$ cat src/rtl/bm_expr_operand_gen.sv
// rtl/bm_expr_operand_gen.sv - LFSR-driven operand burst generator for the expression stage.
// Optional seed loading is enabled by defining EXPR_OPGEN_SEED_LOAD_EN.
module bm_expr_operand_gen #(
   parameter int BITS = 32
) (
   input  logic            clock,
   input  logic            reset_n,
   input  logic            start,
   input  logic [7:0]      burst_len,
   input  logic            stall,
`ifdef EXPR_OPGEN_SEED_LOAD_EN
   input  logic            seed_load,
   input  logic [BITS-1:0] seed,
`endif
   output logic [BITS-1:0] number_in_1,
   output logic [BITS-1:0] number_in_2,
   output logic [BITS-2:0] number_in_3,
   output logic [BITS-1:0] land_1,
   output logic [BITS-1:0] lor_1,
   output logic            land_2,
   output logic            lor_2,
   output logic            op_valid,
   output logic            busy,
   output logic            done,
   output logic [7:0]      op_count
);

   typedef enum logic [1:0] {
      S_IDLE,
      S_RUN,
      S_HOLD,
      S_DONE
   } state_t;

   localparam logic [BITS-1:0] TAPS      = 'h80200003;
   localparam logic [BITS-1:0] LFSR_INIT = 'h1;

   state_t          state;
   logic [BITS-1:0] lfsr;
   logic [BITS-1:0] lfsr_next;
   logic [7:0]      len_q;
   logic            last_set;

   assign lfsr_next = (lfsr >> 1) ^ (lfsr[0] ? TAPS : '0);
   // A latched length of 0 compares equal after 256 sets because op_count wraps.
   assign last_set  = (op_count + 8'd1) == len_q;

`ifdef EXPR_OPGEN_SEED_LOAD_EN
   logic [BITS-1:0] seed_eff;
   assign seed_eff = (seed == '0) ? LFSR_INIT : seed;
`endif

   always_ff @(posedge clock or negedge reset_n) begin
      if (!reset_n) begin
         state       <= S_IDLE;
         lfsr        <= LFSR_INIT;
         len_q       <= 8'd0;
         number_in_1 <= '0;
         number_in_2 <= '0;
         number_in_3 <= '0;
         land_1      <= '0;
         lor_1       <= '0;
         land_2      <= 1'b0;
         lor_2       <= 1'b0;
         op_valid    <= 1'b0;
         busy        <= 1'b0;
         done        <= 1'b0;
         op_count    <= 8'd0;
      end else begin
         op_valid <= 1'b0;
         done     <= 1'b0;
         case (state)
            S_IDLE: begin
               busy <= start;
`ifdef EXPR_OPGEN_SEED_LOAD_EN
               if (seed_load) begin
                  lfsr <= seed_eff;
               end
`endif
               if (start) begin
                  len_q    <= burst_len;
                  op_count <= 8'd0;
                  state    <= S_RUN;
               end
            end
            S_RUN: begin
               if (stall) begin
                  state <= S_HOLD;
               end else begin
                  lfsr        <= lfsr_next;
                  number_in_1 <= lfsr_next;
                  number_in_2 <= {lfsr_next[BITS/2-1:0], lfsr_next[BITS-1:BITS/2]};
                  number_in_3 <= lfsr_next[BITS-2:0] ^ lfsr_next[BITS-1:1];
                  land_1      <= lfsr_next;
                  // Every fourth set makes lor_1 equal land_1 to hit equality compares.
                  lor_1       <= (op_count[1:0] == 2'b11) ? lfsr_next : ~lfsr_next;
                  land_2      <= lfsr_next[0];
                  lor_2       <= lfsr_next[BITS-1];
                  op_valid    <= 1'b1;
                  op_count    <= op_count + 8'd1;
                  if (last_set) begin
                     state <= S_DONE;
                  end
               end
            end
            S_HOLD: begin
               if (!stall) begin
                  state <= S_RUN;
               end
            end
            S_DONE: begin
               done  <= 1'b1;
               state <= S_IDLE;
            end
            default: state <= S_IDLE;
         endcase
      end
   end

endmodule

$ cat config.mk
export PLATFORM = asap7
export DESIGN_NAME = bm_expr_operand_gen
export DESIGN_NICKNAME = d
export VERILOG_FILES = /design/src/rtl/bm_expr_operand_gen.sv
export SDC_FILE = /design/constraint.sdc
export NUM_CORES = 1
export LEC_CHECK = 0
export ABC_AREA = 1
export BUFFER_PORTS_ARGS = -buffer_cell BUFx3_ASAP7_75t_R
export CAP_MARGIN = 10
export CORE_MARGIN = 1.2
export CORE_UTILIZATION = 55
export CORNER = BC
export DETAILED_ROUTE_END_ITERATION = 12
export HOLD_SLACK_MARGIN = 3.0
export PLACE_DENSITY = 0.81
export SYNTH_ARGS = -nofsm -noshare
export SYNTH_HDL_FRONTEND = slang
export SYNTH_SLANG_ARGS = --single-unit
$ cat constraint.sdc
# times in ps, capacitances in fF
create_clock -name clock -period 260 [get_ports clock]
set_input_delay 13 -clock clock [delete_from_list [all_inputs] [get_ports clock]]
set_output_delay 13 -clock clock [all_outputs]
set_load 2 [all_outputs]
$ cat asap7_excerpts/config.mk
# Excerpt of asap7/config.mk
# The design's config.mk overrides what is set with ?=.
export DONT_USE_CELLS          = *x1p*_ASAP7* *xp*_ASAP7*
export DONT_USE_CELLS          += SDF* ICG*
export MIN_ROUTING_LAYER       ?= M2
export MIN_CLK_ROUTING_LAYER   ?= M4
export MAX_ROUTING_LAYER       ?= M7
$ cat asap7_excerpts/tech.lef
# Excerpt of asap7/lef/asap7_tech_1x_201209.lef
LAYER M1
  TYPE ROUTING ;
  DIRECTION VERTICAL ;
  PITCH 0.036 ;
  WIDTH 0.018 ;
END M1
LAYER M2
  TYPE ROUTING ;
  DIRECTION HORIZONTAL ;
  WIDTH 0.018 ;
  PITCH 0.045 0.036 ;
END M2
LAYER M3
  TYPE ROUTING ;
  DIRECTION VERTICAL ;
  PITCH 0.036 ;
  WIDTH 0.018 ;
END M3
LAYER M4
  TYPE ROUTING ;
  DIRECTION HORIZONTAL ;
  PITCH 0.048 ;
  WIDTH 0.024 ;
END M4
LAYER M5
  TYPE ROUTING ;
  DIRECTION VERTICAL ;
  PITCH 0.048 ;
  WIDTH 0.024 ;
END M5
LAYER M6
  TYPE ROUTING ;
  DIRECTION HORIZONTAL ;
  PITCH 0.064 ;
  WIDTH 0.032 ;
END M6
LAYER M7
  TYPE ROUTING ;
  DIRECTION VERTICAL ;
  PITCH 0.064 ;
  WIDTH 0.032 ;
  TYPE ROUTING ;
  DIRECTION VERTICAL ;
END M7
# Excerpt of asap7/lef/asap7sc7p5t_28_R_1x_220121a.lef
SITE asap7sc7p5t
  CLASS CORE ;
  SIZE 0.054 BY 0.270 ;
END asap7sc7p5t
$ cat asap7_excerpts/setRC.tcl
# Excerpt of asap7/setRC.tcl
# kohm/um and fF/um, for estimates until the routed wires are extracted.
set_layer_rc -layer M2 -resistance 4.62311E-02 -capacitance 1.84542E-01
set_layer_rc -layer M3 -resistance 3.63251E-02 -capacitance 1.53955E-01
set_layer_rc -layer M4 -resistance 2.03083E-02 -capacitance 1.89434E-01
set_layer_rc -layer M5 -resistance 1.93005E-02 -capacitance 1.71593E-01
set_layer_rc -layer M6 -resistance 1.18619E-02 -capacitance 1.76146E-01
set_layer_rc -layer M7 -resistance 1.25311E-02 -capacitance 1.47030E-01
set_wire_rc -signal -resistance 3.23151E-02 -capacitance 1.73323E-01
set_wire_rc -clock -resistance 5.13971E-02 -capacitance 1.44549E-01
$ cat asap7_excerpts/cells.lib
/* Parts of the Liberty data used for synthesis and timing (excerpt, values as in the source).
   Cells: for some kinds of gate, the type with the most instances after synthesis. It also covers
   part of the worst setup path after layout. Some of that path's arcs have their delay table, with
   only the index points near the path's slews and loads. Where several tables fit an arc's edges,
   the slowest sets its delay; tables that set no delay on this path are left out. The other tables
   are samples, cut to their first index points. All files have the units and conditions of the
   first. Other cells, attributes and tables are omitted. */
/* asap7/lib/NLDM/asap7sc7p5t_AO_RVT_FF_nldm_211120.lib.gz */
library (asap7sc7p5t_AO_RVT_FF_nldm_211120) {
  delay_model : table_lookup;
  capacitive_load_unit (1,ff);
  leakage_power_unit : "1pW";
  time_unit : "1ps";
  voltage_unit : "1V";
  nom_temperature : 0;
  nom_voltage : 0.77;
  operating_conditions (PVT_0P77V_0C) {
    process : 1;
    temperature : 0;
    voltage : 0.77;
  }
  lu_table_template (delay_template_7x7_x1) {
    variable_1 : input_net_transition;
    variable_2 : total_output_net_capacitance;
  }
  power_lut_template (power_template_7x7_x1) {
    variable_1 : input_transition_time;
    variable_2 : total_output_net_capacitance;
  }
  cell (AO21x1_ASAP7_75t_R) {
    area : 0.08748;
    leakage_power () {
      value : 82.0151;
    }
    pin (Y) {
      direction : output;
      function : "(A1 * A2) + (B)";
      internal_power () {
        related_pin : "B";
        when : "(!A1 * !A2)";
        rise_power (power_template_7x7_x1) {
          index_1 ("5, 10, 20");
          index_2 ("0.72, 1.44, 2.88");
          values ( \
            "0.124563, 0.130423, 0.135505", \
            "0.118582, 0.123404, 0.128664", \
            "0.11508, 0.119451, 0.125006" \
          );
        }
      }
    }
    pin (A1) {
      direction : input;
      capacitance : 0.620008;
      rise_capacitance : 0.620008;
      fall_capacitance : 0.611597;
    }
    pin (A2) {
      direction : input;
      capacitance : 0.634173;
      rise_capacitance : 0.634173;
      fall_capacitance : 0.634001;
    }
    pin (B) {
      direction : input;
      capacitance : 0.634463;
      rise_capacitance : 0.626818;
      fall_capacitance : 0.634463;
    }
  }
  cell (AOI21x1_ASAP7_75t_R) {
    area : 0.11664;
    pin (Y) {
      direction : output;
      function : "(!A1 * !B) + (!A2 * !B)";
      timing () {
        related_pin : "B";
        timing_sense : negative_unate;
        timing_type : combinational;
        when : "(A1 * !A2)";
        cell_fall (delay_template_7x7_x1) {
          index_1 ("5, 10, 20");
          index_2 ("0.72, 1.44, 2.88");
          values ( \
            "5.20291, 6.55455, 9.24786", \
            "6.48864, 8.12205, 10.7903", \
            "8.177, 10.2935, 13.6661" \
          );
        }
      }
    }
    pin (A1) {
      direction : input;
      capacitance : 1.23979;
      rise_capacitance : 1.22328;
      fall_capacitance : 1.23979;
    }
    pin (A2) {
      direction : input;
      capacitance : 1.08977;
      rise_capacitance : 1.08884;
      fall_capacitance : 1.08977;
    }
    pin (B) {
      direction : input;
      capacitance : 1.24162;
      rise_capacitance : 1.24162;
      fall_capacitance : 1.23913;
    }
  }
}
/* asap7/lib/NLDM/asap7sc7p5t_INVBUF_RVT_FF_nldm_220122.lib.gz */
library (asap7sc7p5t_INVBUF_RVT_FF_nldm_211120) {
  lu_table_template (delay_template_7x7_x1) {
    variable_1 : input_net_transition;
    variable_2 : total_output_net_capacitance;
  }
  cell (BUFx2_ASAP7_75t_R) {
    area : 0.0729;
    leakage_power () {
      value : 86.9786;
    }
    pin (Y) {
      direction : output;
      function : "A";
    }
    pin (A) {
      direction : input;
      capacitance : 0.577042;
      rise_capacitance : 0.577042;
      fall_capacitance : 0.576706;
    }
  }
  cell (INVx1_ASAP7_75t_R) {
    area : 0.04374;
    leakage_power () {
      value : 32.6162;
    }
    pin (Y) {
      direction : output;
      function : "!A";
      timing () {
        related_pin : "A";
        timing_sense : negative_unate;
        timing_type : combinational;
        cell_rise (delay_template_7x7_x1) {
          index_1 ("40, 80");
          index_2 ("2.88, 5.76, 11.52");
          values ( \
            "21.4407, 30.6086, 45.8807", \
            "28.861, 41.2033, 59.6935" \
          );
        }
      }
    }
    pin (A) {
      direction : input;
      capacitance : 0.683716;
      rise_capacitance : 0.683678;
      fall_capacitance : 0.683716;
    }
  }
}
/* asap7/lib/NLDM/asap7sc7p5t_SIMPLE_RVT_FF_nldm_211120.lib.gz */
library (asap7sc7p5t_SIMPLE_RVT_FF_nldm_250407) {
  lu_table_template (delay_template_7x7) {
    variable_1 : input_net_transition;
    variable_2 : total_output_net_capacitance;
  }
  cell (AND2x2_ASAP7_75t_R) {
    area : 0.08748;
    pin (Y) {
      direction : output;
      function : "(A * B)";
      timing () {
        related_pin : "B";
        timing_sense : positive_unate;
        timing_type : combinational;
        cell_rise (delay_template_7x7) {
          index_1 ("80, 160");
          index_2 ("1.44, 2.88");
          values ( \
            "26.787, 29.3834", \
            "32.2677, 35.0826" \
          );
        }
      }
    }
    pin (A) {
      direction : input;
      capacitance : 0.565527;
      rise_capacitance : 0.565527;
      fall_capacitance : 0.554236;
    }
    pin (B) {
      direction : input;
      capacitance : 0.577011;
      rise_capacitance : 0.576139;
      fall_capacitance : 0.577011;
    }
  }
}
/* asap7/lib/NLDM/asap7sc7p5t_SEQ_RVT_FF_nldm_220123.lib */
library (asap7sc7p5t_SEQ_RVT_FF_nldm_220123) {
  lu_table_template (delay_template_7x7) {
    variable_1 : input_net_transition;
    variable_2 : total_output_net_capacitance;
  }
  power_lut_template (passive_power_template_7x1) {
    variable_1 : input_transition_time;
  }
  cell (DFFASRHQNx1_ASAP7_75t_R) {
    area : 0.37908;
    leakage_power () {
      value : 190.671;
    }
    pin (QN) {
      direction : output;
      function : "IQN";
      timing () {
        related_pin : "CLK";
        timing_sense : non_unate;
        timing_type : rising_edge;
        cell_fall (delay_template_7x7) {
          index_1 ("5, 10");
          index_2 ("5.76, 11.52");
          values ( \
            "56.3899, 71.9257", \
            "57.9249, 73.4601" \
          );
        }
      }
    }
    pin (CLK) {
      direction : input;
      capacitance : 0.503152;
      rise_capacitance : 0.503152;
      fall_capacitance : 0.502958;
      internal_power () {
        when : "(!D * !RESETN * !SETN * !QN)";
        rise_power (passive_power_template_7x1) {
          index_1 ("5, 10");
          values ( \
            "0.3345, 0.32966" \
          );
        }
      }
    }
    pin (D) {
      direction : input;
      capacitance : 0.623429;
      rise_capacitance : 0.623429;
      fall_capacitance : 0.620511;
    }
    pin (RESETN) {
      direction : input;
      capacitance : 0.802909;
      rise_capacitance : 0.802909;
      fall_capacitance : 0.800303;
    }
    pin (SETN) {
      direction : input;
      capacitance : 1.16446;
      rise_capacitance : 1.16211;
      fall_capacitance : 1.16446;
    }
    ff (IQN,IQNN) {
      clear : "!SETN";
      clocked_on : "CLK";
      next_state : "!D";
      preset : "!RESETN";
    }
  }
}
Word-level counts from Yosys, hierarchy flattened:

Cells that the tools add are included.

* register bits: 182
* input bits: 12
* output and inout port bits: 172
* word-level logic and storage cells: 46

* add/subtract/negate cells: 1
* equality and inequality tests: 9
* mux-type cells: 13
* bitwise gates (word level): 4
* reductions and logical operators: 6

Operators by type and width (count)
* 32-bit 2-to-1 mux: 2
* 32-bit NOT: 1
* 31-bit by 32-bit bitwise XOR with 32-bit output: 1
* 31-bit bitwise XOR: 1
* 8-bit 2-to-1 mux: 2
* 8-bit case mux with 2 select lines: 1
* 8-bit by 1-bit adder with 8-bit output, second input constant: 1
* 8-bit equality test: 1
* 2-bit 2-to-1 mux: 4
* 2-bit case mux with 4 select lines: 1
* 2-bit equality test, second input constant: 3
* 2-bit != test, second input constant: 3
* 3-bit AND reduction: 2
* 2-bit AND reduction: 2
* 1-bit 2-to-1 mux: 3
* 3-bit != test, second input constant: 1
* 2-bit by 1-bit equality test with 1-bit output, second input constant: 1
* 2-bit zero test: 1
* 2-bit nonzero test: 1
* 1-bit NOT: 1

Depth between registers and ports, before layout:

* word-level depth: 5
* depth in mapped cells: 11

Least setup slack after synthesis:

Ideal clock, no wire load.

* path type: register to register
* start point: reg op_count[0]
* end point: reg state[1]
* library setup time: 15.0 ps
* data arrival time: 179.7 ps
* data required time: 245.0 ps
* path slack: 65.4 ps
* stages on the path, launching flop included: 12
* clock period less this slack: 194.6 ps
* cells stage by stage: DFFASRHQNx1 -> BUFx6f -> NOR2x2 -> NAND2x2 -> NOR2x2 -> NAND2x2 -> NOR2x1 -> OAI21x1 -> NAND2x1 -> NOR2x1 -> AOI21x1 -> AOI21x1

* cells in the longest elaborated chain, start to end: 4

RTL lines
* from (decl): RTL line 25 `output logic [7:0] op_count`
* from (signal assigned): RTL line 100 `op_count <= op_count + 8'd1;`
* 8-bit by 1-bit adder with 8-bit output: RTL line 46 `assign last_set = (op_count + 8'd1) == len_q;`
* 8-bit equality test: RTL line 46
* 3-bit != test (no source line)
* 3-bit AND reduction (no source line)
* to (signal assigned): RTL line 55 `state <= S_IDLE;`
* to (signal assigned): RTL line 83 `state <= S_RUN;`
* to (signal assigned): RTL line 88 `state <= S_HOLD;`
* to (decl): RTL line 38 `state_t state;`

Every way passes these cells.
A chain may end at the register's enable or synchronous reset.

Worst setup path after layout:

* start point: reg state[1]
* end point: reg state[1]

* cells in the longest elaborated chain, start to end: 3
* elaborated cells between the ends (all ways): 9
* classes of those cells: eq/ne: 6; mux: 1; reduce/logical: 2

RTL lines
* 2-bit by 1-bit equality test with 1-bit output (tied with other cells): RTL line 72 `case (state)`
* 3-bit != test (no source line) / 2-bit != test (equally long branches)
* 3-bit AND reduction (no source line)

Parallel ways exist; a longest one is shown, timed or not.

Use of the excerpt's cells after synthesis:

Cells by type
* BUFx2: count 121, area of all instances 8.821 µm²
* DFFASRHQNx1: count 117, area of all instances 44.352 µm²
* INVx1: count 116, area of all instances 5.074 µm²
* AO21x1: count 104, area of all instances 9.098 µm²
* AOI21x1: count 7, area of all instances 0.816 µm²
* AND2x2: count 4, area of all instances 0.350 µm²
* types not in the excerpt (21): count 235, area of all instances 27.163 µm²
* all cells: count 704, area of all instances 95.674 µm²

Worst setup path after layout, arc by arc:

Loads are pin plus wire capacitance. Wire resistance can move a delay away from a plain table lookup.

* path type: register to register
* launch clock arrival: 59.4 ps

Arc by arc
* DFFASRHQNx1: pins CLK to QN, edge in and out rise to fall, wire delay to the input 0.0 ps, slew at the input 9.5 ps, fanout 6, load capacitance 6.57 fF, arc delay 59.5 ps, arrival at the output 118.9 ps
* INVx1: pins A to Y, edge in and out fall to rise, wire delay to the input 0.8 ps, slew at the input 46.4 ps, fanout 3, load capacitance 3.38 fF, arc delay 24.2 ps, arrival at the output 143.9 ps
* NOR2x1: pins B to Y, edge in and out rise to fall, wire delay to the input 0.2 ps, slew at the input 31.1 ps, fanout 2, load capacitance 1.84 fF, arc delay 14.5 ps, arrival at the output 158.5 ps
* AND2x4: pins A to Y, edge in and out fall to fall, wire delay to the input 0.1 ps, slew at the input 24.5 ps, fanout 12, load capacitance 11.32 fF, arc delay 25.5 ps, arrival at the output 184.1 ps
* INVx2: pins A to Y, edge in and out fall to rise, wire delay to the input 1.5 ps, slew at the input 19.5 ps, fanout 32, load capacitance 27.48 fF, arc delay 41.8 ps, arrival at the output 227.4 ps
* AND2x2: pins B to Y, edge in and out rise to rise, wire delay to the input 1.5 ps, slew at the input 89.8 ps, fanout 1, load capacitance 1.42 fF, arc delay 27.4 ps, arrival at the output 256.3 ps
* AOI21x1: pins B to Y, edge in and out rise to fall, wire delay to the input 0.1 ps, slew at the input 10.4 ps, fanout 1, load capacitance 1.14 fF, arc delay 7.5 ps, arrival at the output 263.9 ps
* AOI21x1: pins A2 to Y, edge in and out fall to rise, wire delay to the input 0.1 ps, slew at the input 11.8 ps, fanout 1, load capacitance 0.68 fF, arc delay 9.0 ps, arrival at the output 273.0 ps

* data arrival time: 273.0 ps
* data required time: 306.3 ps
* path slack: 33.3 ps

==> impl_results.md <==
* Async SR Flop Fraction at 1.000
* Synth-to-Final Area Change at 24.60%
* Worst-margin pin slew at 199.4 ps
* Post-synthesis compound-gate area fraction at 0.1282
* Synth top area share at 0.4636
* TritonCTS buffer count at 17
* Cell Area, Synth at 95.67 sq um
* Buf+Inv Stages, Crit Path at 2
* Antenna diode count at 0
* Worst min-delay path category: primary input to register
* Reg2reg path depth at 7
* Unrepaired setup endpoints after global routing: false
* Most common cell after layout, fill and taps aside: BUFx3
* Worst-skew pair later-pin latency at 61 ps
* Cells along the critical path: INVx1 -> NOR2x1 -> AND2x4 -> INVx2 -> AND2x2 -> AOI21x1 -> AOI21x1
* Cells after synthesis at 704
* Max_slew headroom at 0.3767
* Tot GR Track Use at 0.09333
* Final Cycle Share at 0.8719
* Average wire per standard cell at 1.749 microns
* Port Buffers at 183
* Post-synthesis adder-cell area fraction at 0
* Most frequent cells in the layout: BUFx3 (190), DFFASRHQNx1 (117), TIEHIx1 (117)
* CP most frequent cell: AOI21x1
* Fin. Hold Viols at 0
* Largest family of logic cells by synthesized area: buffers and inverters
* Setup violators final at 0
* CP arrival at 273 ps
* Avg Inst Size Synth at 0.1359 sq um
* Clock Skews at 3.545 ps
* Critical path class: register to register
* Dpl cells at 979
* Nets at 956
* Outcome: finished clean
* Root buffer cell: BUFx4
* CTS tree: built
* GRT overflow at 0
* H-tree depth at 4
* Fraction of layout cells with a size suffix above 1 at 0.3661
* Crit-path leading delay family: simple AND/OR/NAND/NOR gates
* Warnings from Yosys at 1
* Peak Freq at 4411 MHz
* Hold-fix buffer count after cts at 42
* Hold wc startpoint: stall
* RR Startpoint: state[1]
* Hold Path Stages at 5
* Die width at 15.59 microns
* Initial Util at 0.5626
* Flops & latches, synth at 117
* Min Tclk post-route at 226.7 ps
* First-pass GRT wire length at 2927 microns
* Final TNS setup at 0 ps
* Slew Viols, Final at 0
* Cell taking the most area after synthesis: DFFASRHQNx1
* Seq/Total Area, Yosys at 0.4636
* Critical Path End Type: register
* Synth area leaders: DFFASRHQNx1 (46%), XOR2x2 (11%), AO21x1 (9.5%)
* Startpoint types: register
* Row count at 48
* DR pass1 iterations at 4
* Initial DRC count at 162
* Core area at 170.1 sq um
* Library cells used by synthesis at 27
* Total power at 4.482 mW
* Simple-Gate Fraction of Synth Area at 0.1353
* Via count at 6434
* Worst path depth at 7
* Layout fillers at 846
* Post-cts sizing count at 0
* Vias in the first global route at 6013
* Crit-path slowest cell: DFFASRHQNx1
* CP startpoint: state[1]
* Crit-path max FO at 32
* Max-capacitance violation count at 0
* Via/cell ratio at 6.116
* Post-Layout Cell Count at 1052
* CP required at 306 ps
* Clock Tree Buf Depth at 2
* I/O pins at 184
* Antenna-violating nets left at 0
* Final wirelength at 1840 microns
* Main synth FF type: DFFASRHQNx1
* Pwr per Cell Area at 37600 nW/um^2
* Largest net degree at the start of global routing at 59
* VDD IR max at 9.011 mV
* Postcts setup bufs at 0
* Die Area at 243.0 sq um
* Gp weighted congestion at 0.5400
* DP HPWL at 1297 microns
* Chip height at 15.59 microns
* Clock slew at reported path FFs at 10 ps
* Crit-path max cell delay at 59 ps
* Leakage power at 63.88 nW
* XOR/XNOR Fraction of Synth Area at 0.1175
* CTS sink count at 117
* Residual DRC at 0
==> per-layer routing <==
metal  routed length, microns  global-route usage  vias to the layer above
M5                         68             0.02622                        0
M3                        930              0.1944                      435
M6                          0                   0                        0
M4                        208             0.03529                      103
M1                          -                   -                     2417
M2                        634              0.2008                     3479
M7                          0                   0                        -
==> kinds of logic (layout without fill, tap and decap cells) <==
kind of cell / count (synthesis) / count (layout)
buffers and inverters: 247 / 383
AND/OR/NAND/NOR: 138 / 138
AO/OA/AOI/OAI: 131 / 131
flip-flops: 117 / 117
XOR/XNOR: 70 / 70
other: 1 / 117
==> worst reg2reg max path: cells and delay by family, from the launching register on <==
| kind | cells | stage delay [ps] |
|---|---|---|
| AO/OA/AOI/OAI | 2 | 17 |
| AND/OR/NAND/NOR | 3 | 69 |
| buffers and inverters | 2 | 68 |
| flip-flops | 1 | 59 |
==> Yosys cell counts, types with 2 or more instances <==
master	n
NAND2x1	7
DFFASRHQNx1	117
OA21x2	4
NOR2x1	83
AND3x1	31
AO22x1	5
AO21x1	104
AND2x2	4
NAND3x1	7
NAND2x2	2
OAI21x1	7
XNOR2x2	4
BUFx2	121
NOR2x2	2
XOR2x2	65
AO32x1	3
AOI21x1	7
BUFx3	7
INVx1	116
==> metrics by stage <==
step                utilization  cell area (sq um)  hold WS, ps  setup slack (ps)
global placement         0.6522              110.9        26.79             40.04
floorplan                     -              100.7       -12.79             65.35
finish                   0.7010              119.2        5.226             33.30
CTS                      0.7010              119.2        3.323             34.61
global route             0.7010              119.2        3.860             26.87
detailed placement       0.6522              110.9        27.03             35.67
==> flip-flops by register name, summed over array words and instances (netlist names), 2 cells and up <==
signal / flops
state: 2
len_q: 8
number_in_3: 31
lor_1: 32
op_count: 8
number_in_2: 31
==> report_power, final <==
part	switching, mW	internal (mW)
Combinational	1.03	1.31
Sequential	0.301	1.04
Clock	0.266	0.535
Total	1.60	2.88
==> area by class of cell <==
cell class / count / area, sq um / area share
Sequential cell: 117 / 44.35 / 0.3721
Multi-Input combinational cell: 339 / 36.45 / 0.3058
Timing Repair Buffer: 235 / 20.12 / 0.1688
Clock buffer: 30 / 5.161 / 0.04330
Inverter: 117 / 5.132 / 0.04305
Tie cell: 117 / 5.118 / 0.04293
Tap cell: 96 / 2.799 / 0.02348
Clock inverter: 1 / 0.07290 / 0.0006115
==> final timing paths <==
kind | slack, ps | endpoint
max | 33 | state[1]
min | 5 | op_count[7]
max reg2reg | 33 | state[1]
min reg2reg | 53 | lor_1[7]
max in group asynchronous | 166 | number_in_2[22]
min in group asynchronous | 14 | lfsr[0]
Power figures use the tool's default switching activity.
